===== config.mk =====
export PLATFORM = asap7
export DESIGN_NAME = tdm_demux_1_to_8
export DESIGN_NICKNAME = d
export VERILOG_FILES = /design/src/rtl/tdm_demux_1_to_8.sv
export SDC_FILE = /design/constraint.sdc
export NUM_CORES = 1
export LEC_CHECK = 0
export BUFFER_PORTS_ARGS = -buffer_cell BUFx2_ASAP7_75t_R
export CORE_ASPECT_RATIO = 1.75
export CORE_UTILIZATION = 35
export CORNER = TC
export DETAILED_ROUTE_END_ITERATION = 7
export SYNTH_ARGS = -nofsm -noshare
export SYNTH_HDL_FRONTEND = slang
export SYNTH_SLANG_ARGS = --single-unit

===== constraint.sdc =====
# times in ps, capacitances in fF
create_clock -name clk -period 254 [get_ports clk]
set_clock_uncertainty 20 [all_clocks]
set_input_delay 12.7 -clock clk [delete_from_list [all_inputs] [get_ports clk]]
set_output_delay 12.7 -clock clk [all_outputs]
set_load 2 [all_outputs]

===== src/rtl/tdm_demux_1_to_8.sv =====
// 1:8 time-division demultiplexer: collects eight W-bit slots from a serial lane
// and presents the completed frame in parallel, with SOF-based framing and error pulses.
module tdm_demux_1_to_8 #(
  parameter int W = 1
) (
  input  logic           clk,
  input  logic           rst,
  input  logic [W-1:0]   D,
  input  logic           D_valid,
  input  logic           SOF,
  output logic [8*W-1:0] Y,
  output logic           Y_valid,
  output logic [2:0]     S,
  output logic           busy,
  output logic           err
);

  typedef enum logic {
    IDLE,
    COLLECT
  } state_t;

  state_t         r_state;
  state_t         w_state_nxt;
  logic [2:0]     r_s;
  logic [2:0]     w_s_nxt;
  logic [8*W-1:0] r_y;
  logic           r_y_valid;
  logic           r_err;
  logic [W-1:0]   r_shadow [0:6];
  logic [8*W-1:0] w_frame;
  logic           w_commit;
  logic           w_err;
  logic           w_wr;
  logic [2:0]     w_idx;

  always_ff @(posedge clk) begin
    if (rst) begin
      r_state   <= IDLE;
      r_s       <= 3'd0;
      r_y       <= '0;
      r_y_valid <= 1'b0;
      r_err     <= 1'b0;
      for (int k = 0; k < 7; k++) r_shadow[k] <= '0;
    end else begin
      r_state   <= w_state_nxt;
      r_s       <= w_s_nxt;
      r_y_valid <= w_commit;
      r_err     <= w_err;
      if (w_commit) r_y <= w_frame;
      if (w_wr) r_shadow[w_idx] <= D;
    end
  end

  always_comb begin
    w_state_nxt = r_state;
    w_s_nxt     = r_s;
    w_commit    = 1'b0;
    w_err       = 1'b0;
    w_wr        = 1'b0;
    w_idx       = r_s;
    unique case (r_state)
      IDLE: begin
        if (D_valid) begin
          if (SOF) begin
            w_wr        = 1'b1;
            w_idx       = 3'd0;
            w_s_nxt     = 3'd1;
            w_state_nxt = COLLECT;
          end else begin
            w_err = 1'b1;
          end
        end
      end
      COLLECT: begin
        if (D_valid) begin
          if (SOF) begin
            // abort: restart at slot 0, stale slots get overwritten
            w_err   = 1'b1;
            w_wr    = 1'b1;
            w_idx   = 3'd0;
            w_s_nxt = 3'd1;
          end else if (r_s == 3'd7) begin
            w_commit    = 1'b1;
            w_s_nxt     = 3'd0;
            w_state_nxt = IDLE;
          end else begin
            w_wr    = 1'b1;
            w_s_nxt = 3'(r_s + 3'd1);
          end
        end
      end
      default: w_state_nxt = IDLE;
    endcase
  end

  // slot 7 comes straight from the lane on the committing beat
  always_comb begin
    w_frame = '0;
    for (int k = 0; k < 7; k++) w_frame[k*W +: W] = r_shadow[k];
    w_frame[7*W +: W] = D;
  end

  always_comb begin
    busy    = (r_state == COLLECT);
    Y       = r_y;
    Y_valid = r_y_valid;
    S       = r_s;
    err     = r_err;
  end

endmodule


==> impl_metrics.xml, run 1 <==
<?xml version="1.0" encoding="UTF-8"?>
<metrics>
  <group name="route">
    <metric name="detailedRoute.firstIterationViolations" unit="">26</metric>
    <metric name="final_ant_viol_nets" unit="">0</metric>
    <metric name="wire_per_inst" unit="µm">1.390</metric>
    <metric name="drt_pass1_iterations" unit="">4</metric>
    <metric name="via_density" unit="">5.425</metric>
    <metric name="route.vias.total" unit="">1237</metric>
    <metric name="route.detailed.drc" unit="">0</metric>
    <metric name="routed_wirelength" unit="µm">317</metric>
  </group>
  <group name="logic_synthesis">
    <metric name="seq_area_frac_synth" unit="%">36.94</metric>
    <metric name="synth.lib_cells_used.distinct" unit="">27</metric>
    <metric name="postSynthRegisterBits" unit="">21</metric>
    <metric name="yosysTopAreaCellShare" unit="%">36.94</metric>
    <metric name="synth-simple-area-share" unit="%">23.75</metric>
    <metric name="synth_compound_area_share" unit="%">26.65</metric>
    <metric name="synthAdderAreaFrac" unit="%">0</metric>
    <metric name="synth_async_sr_flop_share" unit="%">0</metric>
    <metric name="syn-mean-instance-area" unit="µm²">0.1285</metric>
    <metric name="dominantRegCellSynth" unit="">DFFHQNx1_ASAP7_75t_R</metric>
    <metric name="synthesized_net_count" unit="">134</metric>
    <metric name="synth_cells" unit="">129</metric>
    <metric name="combined_area_of_all_synthesized_cells" unit="µm²">16.58</metric>
    <metric name="yosysWarningCount" unit="">2</metric>
    <metric name="synth_top_cells_by_area" unit="">DFFHQNx1_ASAP7_75t_R, OA211x2_ASAP7_75t_R, NAND2x1_ASAP7_75t_R</metric>
    <metric name="synth_largest_area_cell" unit="">DFFHQNx1_ASAP7_75t_R</metric>
    <metric name="synth_xor_area_share" unit="%">1.935</metric>
    <metric name="synth_comb_area_leader" unit="">compound AO/OA/AOI/OAI gates</metric>
  </group>
  <group name="sta">
    <metric name="timing.final.hold_violations" unit="">0</metric>
    <metric name="timing.final.ws_setup" unit="ps">1.819</metric>
    <metric name="relSlewSlack" unit="%">81.01</metric>
    <metric name="slew_viol_final" unit="">0</metric>
    <metric name="fmax" unit="MHz">3965</metric>
    <metric name="finalSetupTns" unit="ps">0</metric>
    <metric name="setup_viol" unit="">0</metric>
    <metric name="final_period_minus_worst_setup_slack" unit="ps">252.2</metric>
    <metric name="layout_worst_path_cycle_share" unit="%">99.28</metric>
    <metric name="timing_worst_slew_pin_value" unit="ps">60.78</metric>
    <metric name="rsz0062_at_grt" unit="">false</metric>
  </group>
  <group name="worst_hold_path">
    <metric name="hold_worst_path_end" unit="">r_shadow[4]</metric>
    <metric name="worst_hold_path.num_cells" unit="">5</metric>
    <metric name="hold_path.class" unit="">input port to flip-flop</metric>
    <metric name="min_from" unit="">D</metric>
  </group>
  <group name="clock_network">
    <metric name="cts.clk_slew.worst_paths" unit="ps">36</metric>
    <metric name="tritoncts" unit="">built</metric>
    <metric name="htreeDepth" unit="">1</metric>
    <metric name="numCtsBuffers" unit="">3</metric>
    <metric name="ctsLongestPathBuffers" unit="">2</metric>
    <metric name="clk_root_buffer_cell" unit="">BUFx2_ASAP7_75t_R</metric>
    <metric name="tritoncts_num_sinks" unit="">21</metric>
    <metric name="clk_latency" unit="ps">47</metric>
  </group>
  <group name="critical_path">
    <metric name="cp_data_arrival_time" unit="ps">268</metric>
    <metric name="rr_worst_depth" unit="">5</metric>
    <metric name="critPathLaunchType" unit="">flip-flop</metric>
    <metric name="crit_chain" unit="">BUFx3 -&gt; INVx1 -&gt; AND3x1 -&gt; AND5x1 -&gt; OR2x2</metric>
    <metric name="worstReg2RegEnd" unit="">r_shadow[1]</metric>
    <metric name="critical_path_class" unit="">flip-flop to flip-flop</metric>
    <metric name="cp.required" unit="ps">270</metric>
    <metric name="cp_slowest_stage_delay" unit="ps">72</metric>
    <metric name="worst-r2r-setup-slack" unit="ps">2</metric>
    <metric name="path_max_fanout" unit="">5</metric>
    <metric name="slowest_stage" unit="">DFFHQNx1_ASAP7_75t_R</metric>
    <metric name="worst_r2r_startpoint" unit="">S[0]</metric>
    <metric name="timing.critical_path.to_type" unit="">flip-flop</metric>
  </group>
  <group name="finish">
    <metric name="layout.cells.non_filler" unit="">228</metric>
    <metric name="drive_above_1_share" unit="%">45.06</metric>
    <metric name="fillers" unit="">257</metric>
    <metric name="area_delta_synth_final" unit="%">26.39</metric>
    <metric name="final_common_cell" unit="">BUFx2_ASAP7_75t_R</metric>
    <metric name="antenna_cells_inserted" unit="">0</metric>
    <metric name="final_cell_mix" unit="">BUFx2_ASAP7_75t_R, DFFHQNx1_ASAP7_75t_R, INVx1_ASAP7_75t_R</metric>
    <metric name="nNetsFinal" unit="">168</metric>
  </group>
  <group name="outcome">
    <metric name="outcome" unit="">completed</metric>
  </group>
  <group name="pwr">
    <metric name="p_leak" unit="nW">19.31</metric>
    <metric name="power.total" unit="mW">0.1727</metric>
    <metric name="ir_drop" unit="µV">3282</metric>
    <metric name="power_density" unit="nW/µm²">8243</metric>
  </group>
  <group name="flow_run">
    <metric name="max_cap_violations" unit="">0</metric>
  </group>
  <group name="place">
    <metric name="globalplace.congestion" unit="">0.5156</metric>
    <metric name="place.detailed.hpwl" unit="µm">251.5</metric>
    <metric name="place_worst_setup_slack" unit="ps">9.216</metric>
    <metric name="io_buffers" unit="">18</metric>
    <metric name="placed_cells_incl_taps" unit="">215</metric>
  </group>
  <group name="global_route">
    <metric name="grtUsageTotal" unit="%">5.152</metric>
    <metric name="groute.layer.m2.usage" unit="%">9.375</metric>
    <metric name="m4_usage" unit="%">1.495</metric>
    <metric name="gr-total-overflow" unit="">0</metric>
    <metric name="routing_layer_with_the_top_usage_in_global_route" unit="">M3</metric>
    <metric name="first_global_vias" unit="">1202</metric>
    <metric name="grt_max_degree" unit="">18</metric>
    <metric name="global_route.usage.m3" unit="%">11.74</metric>
    <metric name="global_route_wire_length_before_repair" unit="µm">530</metric>
  </group>
  <group name="floorplan">
    <metric name="die_height" unit="µm">11.10</metric>
    <metric name="die_w" unit="µm">7.202</metric>
    <metric name="core_area" unit="µm²">45.71</metric>
    <metric name="floorplan_die_area" unit="µm²">79.97</metric>
    <metric name="floorplan.io_pins" unit="">19</metric>
    <metric name="start_util" unit="%">36.27</metric>
    <metric name="core.rowCount" unit="">33</metric>
  </group>
</metrics>
[where the power goes]
group	internal (mW)	total [mW]	switching, mW
registers	0.0987	0.100	0.00151
logic	0.0120	0.0267	0.0147
clock network	0.0161	0.0457	0.0296
total	0.127	0.173	0.0458
[worst max-delay path: cells and delay by family, from the launching register on]
family	cells	cell delay [ps]
buffers and inverters	2	51
and+or+nand+nor	3	97
DFF	1	72
[metal layers]
metal,wire length [µm],vias to the layer above
M3,178,51
M6,0,0
M1,-,511
M2,107,662
M5,12,0
M4,18,13
M7,0,-
[cell usage after synthesis (3+ instances only)]
library cell,n
OR4x1_ASAP7_75t_R,3
OA21x2_ASAP7_75t_R,3
OA31x2_ASAP7_75t_R,3
AO21x1_ASAP7_75t_R,8
OA211x2_ASAP7_75t_R,13
BUFx3_ASAP7_75t_R,3
INVx1_ASAP7_75t_R,20
NOR2x1_ASAP7_75t_R,7
AND2x2_ASAP7_75t_R,4
NAND2x1_ASAP7_75t_R,11
BUFx4f_ASAP7_75t_R,3
AND3x1_ASAP7_75t_R,7
DFFHQNx1_ASAP7_75t_R,21
AOI21x1_ASAP7_75t_R,3
AND5x1_ASAP7_75t_R,3
[state kept, by name (all words and copies together) (netlist names)]
name	cells
busy	1
S	3
r_shadow	7
Y	8
Y_valid	1
err	1
[timing repair]
| item | CTS | global route |
|---|---|---|
| resized for setup | 0 | 1 |
| hold buffers | 8 | 0 |
| hold endpoints to repair | 9 | 0 |
| setup endpoints to repair | 0 | 4 |
| setup buffers | 0 | 1 |
[layout make-up]
cell class                      instances  area (µm²)  share of cell area [%]
Tap cell                               66       1.925                   9.186
Timing Repair Buffer                   38       3.003                   14.34
Sequential cell                        21       6.124                   29.23
Clock buffer                            4      0.2916                   1.392
Inverter                               20      0.8748                   4.175
Multi-Input combinational cell         79       8.733                   41.68
[worst max path at each step]
stage | start | to | slack (ps) | cells after the start
floorplan | S[0] | r_shadow[5] | 9 | 5
global placement | S[0] | r_shadow[1] | 9 | 5
detailed placement | S[0] | r_shadow[1] | 9 | 5
CTS | S[0] | r_shadow[1] | 3 | 5
global route | S[1] | r_shadow[5] | 1 | 4
finish | S[0] | r_shadow[1] | 2 | 5
[logic make-up (layout without fill, tap and decap cells)]
family,after synthesis,count (layout)
AOI/OAI and AO/OA,35,35
buffers and inverters,29,62
and+or+nand+nor,42,42
DFF,21,21
xor gates and xnor gates,2,2
[metrics by stage]
| stage | cell area, µm² | utilization (%) | hold slack [ps] |
|---|---|---|---|
| CTS | 20.81 | 45.52 | 4.229 |
| global route | 20.95 | 45.84 | 5.515 |
| finish | 20.95 | 45.84 | 5.407 |
| detailed placement | 19.93 | 43.60 | 17.03 |
| global placement | 19.93 | 43.60 | 16.91 |
| floorplan | 16.58 | - | 11.22 |
(Power assumes the default switching activity.)
==> run 2: changes to the inputs <==
--- a/config.mk
+++ b/config.mk
@@ -9,6 +9,7 @@
 export CORE_ASPECT_RATIO = 1.75
 export CORE_UTILIZATION = 35
 export CORNER = TC
+export CTS_CLUSTER_DIAMETER = 20
 export DETAILED_ROUTE_END_ITERATION = 7
 export SYNTH_ARGS = -nofsm -noshare
 export SYNTH_HDL_FRONTEND = slang
==> constraint.sdc (replaced) <==
# times in ps, capacitances in fF
create_clock -name clk -period 270 [get_ports clk]
set_clock_uncertainty 20 [all_clocks]
set_input_delay 13.5 -clock clk [delete_from_list [all_inputs] [get_ports clk]]
set_output_delay 13.5 -clock clk [all_outputs]
set_load 2 [all_outputs]
==> run 2 against run 1 <==
Wire length is 1.3% higher. Highest routed layer unchanged. Worst hold slack better by 1.4 ps. Register-to-register slack better by 12 ps. Largest power group unchanged. Via count is 3.1% lower.
==> impl_metrics.xml, run 2 (synthesis results as in run 1) <==
<?xml version="1.0" encoding="UTF-8"?>
<metrics>
  <group name="finish">
    <metric name="largest_reg_flops" unit="">8</metric>
    <metric name="utilization" unit="%">44.59</metric>
    <metric name="drive_above_1_share" unit="%">43.31</metric>
    <metric name="fillers" unit="">273</metric>
    <metric name="nNetsFinal" unit="">163</metric>
    <metric name="area_delta_synth_final" unit="%">22.96</metric>
    <metric name="final_cell_mix" unit="">BUFx2_ASAP7_75t_R, DFFHQNx1_ASAP7_75t_R, INVx1_ASAP7_75t_R</metric>
    <metric name="final_common_cell" unit="">BUFx2_ASAP7_75t_R</metric>
    <metric name="design_area" unit="µm²">20.38</metric>
    <metric name="antenna_cells_inserted" unit="">0</metric>
  </group>
  <group name="sta">
    <metric name="timing.final.ws_setup" unit="ps">14.12</metric>
    <metric name="setup_viol" unit="">0</metric>
    <metric name="rsz0062_at_grt" unit="">false</metric>
    <metric name="timing.final.hold_violations" unit="">0</metric>
    <metric name="slew_viol_final" unit="">0</metric>
    <metric name="fmax" unit="MHz">3908</metric>
    <metric name="timing_worst_slew_pin_value" unit="ps">57.74</metric>
    <metric name="relSlewSlack" unit="%">81.96</metric>
    <metric name="finalSetupTns" unit="ps">0</metric>
    <metric name="final_period_minus_worst_setup_slack" unit="ps">255.9</metric>
    <metric name="layout_worst_path_cycle_share" unit="%">94.77</metric>
  </group>
  <group name="clock_network">
    <metric name="numCtsBuffers" unit="">3</metric>
    <metric name="cts.clk_slew.worst_paths" unit="ps">37</metric>
    <metric name="clk_latency" unit="ps">47</metric>
    <metric name="postCtsSetupBuffers" unit="">0</metric>
    <metric name="tritoncts" unit="">built</metric>
    <metric name="ctsResizeCount" unit="">0</metric>
    <metric name="cts_hold_buffers" unit="">9</metric>
    <metric name="tritoncts_num_sinks" unit="">21</metric>
    <metric name="htreeDepth" unit="">1</metric>
    <metric name="clk_root_buffer_cell" unit="">BUFx2_ASAP7_75t_R</metric>
    <metric name="ctsLongestPathBuffers" unit="">2</metric>
  </group>
  <group name="route">
    <metric name="final_ant_viol_nets" unit="">0</metric>
    <metric name="via_density" unit="">5.377</metric>
    <metric name="routed_wirelength" unit="µm">321</metric>
    <metric name="drt_pass1_iterations" unit="">3</metric>
    <metric name="route.detailed.drc" unit="">0</metric>
    <metric name="detailedRoute.firstIterationViolations" unit="">23</metric>
    <metric name="wire_per_inst" unit="µm">1.439</metric>
    <metric name="route.vias.total" unit="">1199</metric>
  </group>
  <group name="pwr">
    <metric name="ir_drop" unit="µV">3435</metric>
    <metric name="p_leak" unit="nW">18.19</metric>
    <metric name="power_density" unit="nW/µm²">7896</metric>
  </group>
  <group name="outcome">
    <metric name="outcome" unit="">completed</metric>
  </group>
  <group name="flow_run">
    <metric name="max_cap_violations" unit="">0</metric>
  </group>
  <group name="global_route">
    <metric name="global_route_wire_length_before_repair" unit="µm">522</metric>
    <metric name="groute.layer.m2.usage" unit="%">9.038</metric>
    <metric name="global_route.usage.m3" unit="%">11.05</metric>
    <metric name="m4_usage" unit="%">1.548</metric>
    <metric name="grtUsageTotal" unit="%">5.216</metric>
    <metric name="routing_layer_with_the_top_usage_in_global_route" unit="">M3</metric>
    <metric name="first_global_vias" unit="">1205</metric>
    <metric name="gr-total-overflow" unit="">0</metric>
    <metric name="grt_max_degree" unit="">18</metric>
  </group>
  <group name="critical_path">
    <metric name="cp.required" unit="ps">297</metric>
    <metric name="worst-r2r-setup-slack" unit="ps">14</metric>
    <metric name="timing.critical_path.to_type" unit="">flip-flop</metric>
    <metric name="path_max_fanout" unit="">5</metric>
    <metric name="cp_slowest_stage_delay" unit="ps">75</metric>
    <metric name="critical_path_class" unit="">flip-flop to flip-flop</metric>
    <metric name="slowest_stage" unit="">DFFHQNx1_ASAP7_75t_R</metric>
    <metric name="cp_data_arrival_time" unit="ps">283</metric>
    <metric name="crit_chain" unit="">NOR3x1 -&gt; OR5x1 -&gt; AO33x2 -&gt; AO21x2</metric>
    <metric name="critPathLaunchType" unit="">flip-flop</metric>
  </group>
  <group name="floorplan">
    <metric name="die_height" unit="µm">11.10</metric>
    <metric name="floorplan_die_area" unit="µm²">79.97</metric>
    <metric name="core_area" unit="µm²">45.71</metric>
    <metric name="core.rowCount" unit="">33</metric>
    <metric name="start_util" unit="%">36.27</metric>
    <metric name="floorplan.io_pins" unit="">19</metric>
    <metric name="die_w" unit="µm">7.202</metric>
  </group>
  <group name="worst_hold_path">
    <metric name="hold_path.class" unit="">input port to flip-flop</metric>
  </group>
  <group name="place">
    <metric name="globalplace.congestion" unit="">0.5113</metric>
    <metric name="place.detailed.hpwl" unit="µm">254.8</metric>
    <metric name="io_buffers" unit="">18</metric>
    <metric name="place_worst_setup_slack" unit="ps">20.18</metric>
    <metric name="post_place_cell_area" unit="µm²">19.44</metric>
  </group>
</metrics>
[run 2: cell count changes in the layout (fill, tap and decap cells not counted)]
cell                delta
BUFx2_ASAP7_75t_R      +1
AND2x4_ASAP7_75t_R     -1
AND2x2_ASAP7_75t_R     +1
BUFx6f_ASAP7_75t_R     -1
BUFx3_ASAP7_75t_R      -5
[run 2: worst max-delay path: cells and delay by family (launching register included)]
family / cells / cell delay (ps)
and+or+nand+nor: 2 / 89
AOI/OAI and AO/OA: 2 / 72
DFF: 1 / 75
[run 2: layout make-up]
type                    instances  area [µm²]  share of cell area (%)
repair buffers                 33       2.493                   12.23
multi-input cells              79       8.675                   42.56
well taps                      66       1.925                   9.442
clock buffers                   4      0.2916                   1.431
flip-flops and latches         21       6.124                   30.04
inverters                      20      0.8748                   4.292
[run 2: metrics by stage]
stage | cells | hold WS (ps) | power, mW
6_report | 223 | 6.834 | 0.1609
5_1_grt | 223 | 5.170 | 0.1644
4_1_cts | 223 | 4.565 | 0.1613
3_5_place_dp | 210 | 27.47 | 0.1196
3_3_place_gp | 210 | 27.67 | 0.1194
2_1_floorplan | 129 | 12.02 | 0.1156
[run 2: metal layers]
metal  routed length, µm  vias to the layer above
M1                     -                      501
M2                   101                      609
M3                   170                       67
M4                    22                       22
M5                    26                        0
M6                     0                        0
M7                     0                        -
[run 2: worst paths after layout]
path / end / start / cells past startpoint
max reg2reg: r_shadow[5] / S[1] / 4
max: r_shadow[5] / S[1] / 4
min reg2reg: Y[5] / Y[5] / 2
min: r_shadow[1] / D / 4
[run 2: power breakdown]
group	internal (mW)	switching [mW]	leakage, nW
sequential	0.0929	0.00143	4.62
clock	0.0152	0.0283	0.273
combinational	0.00988	0.0133	13.3
==> run 3: changes to the inputs <==
==> constraint.sdc (replaced) <==
# times in ps, capacitances in fF
create_clock -name clk -period 330 [get_ports clk]
set_clock_uncertainty 20 [all_clocks]
set_input_delay 16.5 -clock clk [delete_from_list [all_inputs] [get_ports clk]]
set_output_delay 16.5 -clock clk [all_outputs]
set_load 1 [all_outputs]
==> run 3 against run 2 <==
Sequential power is 18% lower. Final area is 0.64% lower. Combinational power is 22% lower. Maximum frequency is 3.9% lower. Register-to-register slack better by 50 ps. Critical path type unchanged. Setup slack better by 50 ps.
==> impl_metrics.xml, run 3 (synthesis results as in run 1) <==
<?xml version="1.0" encoding="UTF-8"?>
<metrics>
  <group name="finish">
    <metric name="area_delta_synth_final" unit="%">22.17</metric>
    <metric name="drive_above_1_share" unit="%">42.21</metric>
    <metric name="antenna_cells_inserted" unit="">0</metric>
    <metric name="largest_reg_flops" unit="">8</metric>
    <metric name="final_common_cell" unit="">BUFx2_ASAP7_75t_R</metric>
    <metric name="layout.cells.non_filler" unit="">220</metric>
    <metric name="utilization" unit="%">44.31</metric>
    <metric name="fillers" unit="">250</metric>
    <metric name="final_cell_mix" unit="">BUFx2_ASAP7_75t_R, DFFHQNx1_ASAP7_75t_R, INVx1_ASAP7_75t_R</metric>
    <metric name="nNetsFinal" unit="">160</metric>
  </group>
  <group name="clock_network">
    <metric name="htreeDepth" unit="">1</metric>
    <metric name="cts_hold_buffers" unit="">9</metric>
    <metric name="clk_root_buffer_cell" unit="">BUFx2_ASAP7_75t_R</metric>
    <metric name="ctsResizeCount" unit="">0</metric>
    <metric name="cts.clk_slew.worst_paths" unit="ps">38</metric>
    <metric name="ctsLongestPathBuffers" unit="">2</metric>
    <metric name="tritoncts_num_sinks" unit="">21</metric>
    <metric name="postCtsSetupBuffers" unit="">0</metric>
    <metric name="clk_latency" unit="ps">47</metric>
    <metric name="numCtsBuffers" unit="">3</metric>
    <metric name="tritoncts" unit="">built</metric>
  </group>
  <group name="critical_path">
    <metric name="cp.required" unit="ps">344</metric>
    <metric name="cp_data_arrival_time" unit="ps">280</metric>
    <metric name="critPathLaunchType" unit="">flip-flop</metric>
    <metric name="path_max_fanout" unit="">17</metric>
    <metric name="critical_path_class" unit="">flip-flop to flip-flop</metric>
    <metric name="timing.critical_path.to_type" unit="">flip-flop</metric>
  </group>
  <group name="route">
    <metric name="final_ant_viol_nets" unit="">0</metric>
    <metric name="detailedRoute.firstIterationViolations" unit="">8</metric>
    <metric name="wire_per_inst" unit="µm">1.400</metric>
    <metric name="route.m3.wl" unit="µm">178</metric>
    <metric name="wl_m4" unit="µm">16</metric>
    <metric name="route.vias.total" unit="">1179</metric>
    <metric name="drt_pass1_iterations" unit="">4</metric>
    <metric name="detail_route.wirelength.m2" unit="µm">102</metric>
    <metric name="route.detailed.drc" unit="">0</metric>
    <metric name="via_density" unit="">5.359</metric>
    <metric name="routed_wirelength" unit="µm">308</metric>
  </group>
  <group name="sta">
    <metric name="timing_worst_slew_pin_value" unit="ps">130.0</metric>
    <metric name="timing.final.hold_violations" unit="">0</metric>
    <metric name="layout_worst_path_cycle_share" unit="%">80.65</metric>
    <metric name="fmax" unit="MHz">3757</metric>
    <metric name="rsz0062_at_grt" unit="">false</metric>
    <metric name="relSlewSlack" unit="%">59.37</metric>
    <metric name="holdWs" unit="ps">1.846</metric>
    <metric name="setup_viol" unit="">0</metric>
    <metric name="final_period_minus_worst_setup_slack" unit="ps">266.1</metric>
    <metric name="finalSetupTns" unit="ps">0</metric>
    <metric name="slew_viol_final" unit="">0</metric>
  </group>
  <group name="pwr">
    <metric name="ir_drop" unit="µV">2630</metric>
    <metric name="power.clock.fraction" unit="%">32.2</metric>
    <metric name="p_leak" unit="nW">18.03</metric>
    <metric name="power_density" unit="nW/µm²">6926</metric>
    <metric name="power_switching" unit="mW">0.03454</metric>
    <metric name="intPower" unit="mW">0.1057</metric>
    <metric name="pwr-share-comb" unit="%">12.9</metric>
    <metric name="power.sequential.fraction" unit="%">54.9</metric>
    <metric name="power.switching_fraction" unit="%">24.63</metric>
  </group>
  <group name="flow_run">
    <metric name="max_cap_violations" unit="">0</metric>
  </group>
  <group name="floorplan">
    <metric name="core.rowCount" unit="">33</metric>
    <metric name="die_w" unit="µm">7.202</metric>
    <metric name="floorplan_die_area" unit="µm²">79.97</metric>
    <metric name="core_area" unit="µm²">45.71</metric>
    <metric name="die_height" unit="µm">11.10</metric>
    <metric name="floorplan.io_pins" unit="">19</metric>
    <metric name="start_util" unit="%">36.27</metric>
  </group>
  <group name="place">
    <metric name="io_buffers" unit="">18</metric>
    <metric name="placed_cells_incl_taps" unit="">207</metric>
    <metric name="place.detailed.hpwl" unit="µm">237.2</metric>
    <metric name="globalplace.congestion" unit="">0.5276</metric>
  </group>
  <group name="global_route">
    <metric name="first_global_vias" unit="">1193</metric>
    <metric name="gr-total-overflow" unit="">0</metric>
    <metric name="grtUsageTotal" unit="%">4.956</metric>
    <metric name="grt_max_degree" unit="">18</metric>
    <metric name="global_route_wire_length_before_repair" unit="µm">510</metric>
  </group>
  <group name="outcome">
    <metric name="outcome" unit="">completed</metric>
  </group>
  <group name="worst_hold_path">
    <metric name="hold_path.class" unit="">input port to flip-flop</metric>
  </group>
</metrics>
run 3: changes by cell type in the layout (fill, tap and decap cells not counted):
| cell | change |
|---|---|
| BUFx10_ASAP7_75t_R | +1 |
| BUFx2_ASAP7_75t_R | -1 |
| BUFx3_ASAP7_75t_R | -3 |
run 3: routing by layer:
| layer | up-vias | GRT usage [%] | share of wire [%] |
|---|---|---|---|
| M1 | 495 | - | - |
| M2 | 620 | 8.815 | 33 |
| M3 | 50 | 11.66 | 58 |
| M4 | 14 | 1.442 | 5.2 |
| M5 | 0 | 1.744 | 3.2 |
| M6 | 0 | 0 | 0 |
| M7 | - | 0 | 0 |
run 3: area by class of cell:
cell class              instances  area (µm²)  share of cell area, %
multi-input cells              79       8.675                  42.84
flip-flops and latches         21       6.124                  30.24
repair buffers                 30       2.231                  11.02
well taps                      66       1.925                  9.503
inverters                      20      0.8748                  4.320
clock buffers                   4      0.4228                  2.088
run 3: path summary, 6_finish.rpt:
kind / to / startpoint / depth (start not counted) / slack, ps
worst max-delay path: Y[4] / busy / 3 / 64
worst min-delay path: r_shadow[6] / rst / 4 / 2
worst max register to register: Y[4] / busy / 3 / 64
worst min register to register: r_shadow[6] / r_shadow[6] / 2 / 54
run 3: critical path, stage by stage, from the launching register on:
cell and delay (ps):
DFFHQNx1_ASAP7_75t_R 77, NOR2x1_ASAP7_75t_R 27, AND3x1_ASAP7_75t_R 80, OA211x2_ASAP7_75t_R 48
run 3: per-stage QoR:
step | total power, mW | area (µm²) | setup slack (ps)
after global routing | 0.1437 | 20.25 | 55.13
final | 0.1403 | 20.25 | 63.86
after detailed placement | 0.09675 | 19.17 | 66.17
after global placement | 0.09678 | 19.17 | 71.29
after CTS | 0.1411 | 20.25 | 62.92
after floorplan | 0.09426 | 16.58 | 85.13
run 3: power groups by stage:
stage          registers, mW  logic, mW  clock network [mW]
6_report              0.0770     0.0181              0.0451
5_1_grt               0.0770     0.0188              0.0478
4_1_cts               0.0770     0.0180              0.0461
3_5_place_dp          0.0804     0.0163                   0
3_3_place_gp          0.0804     0.0164                   0
2_1_floorplan         0.0802     0.0141                   0
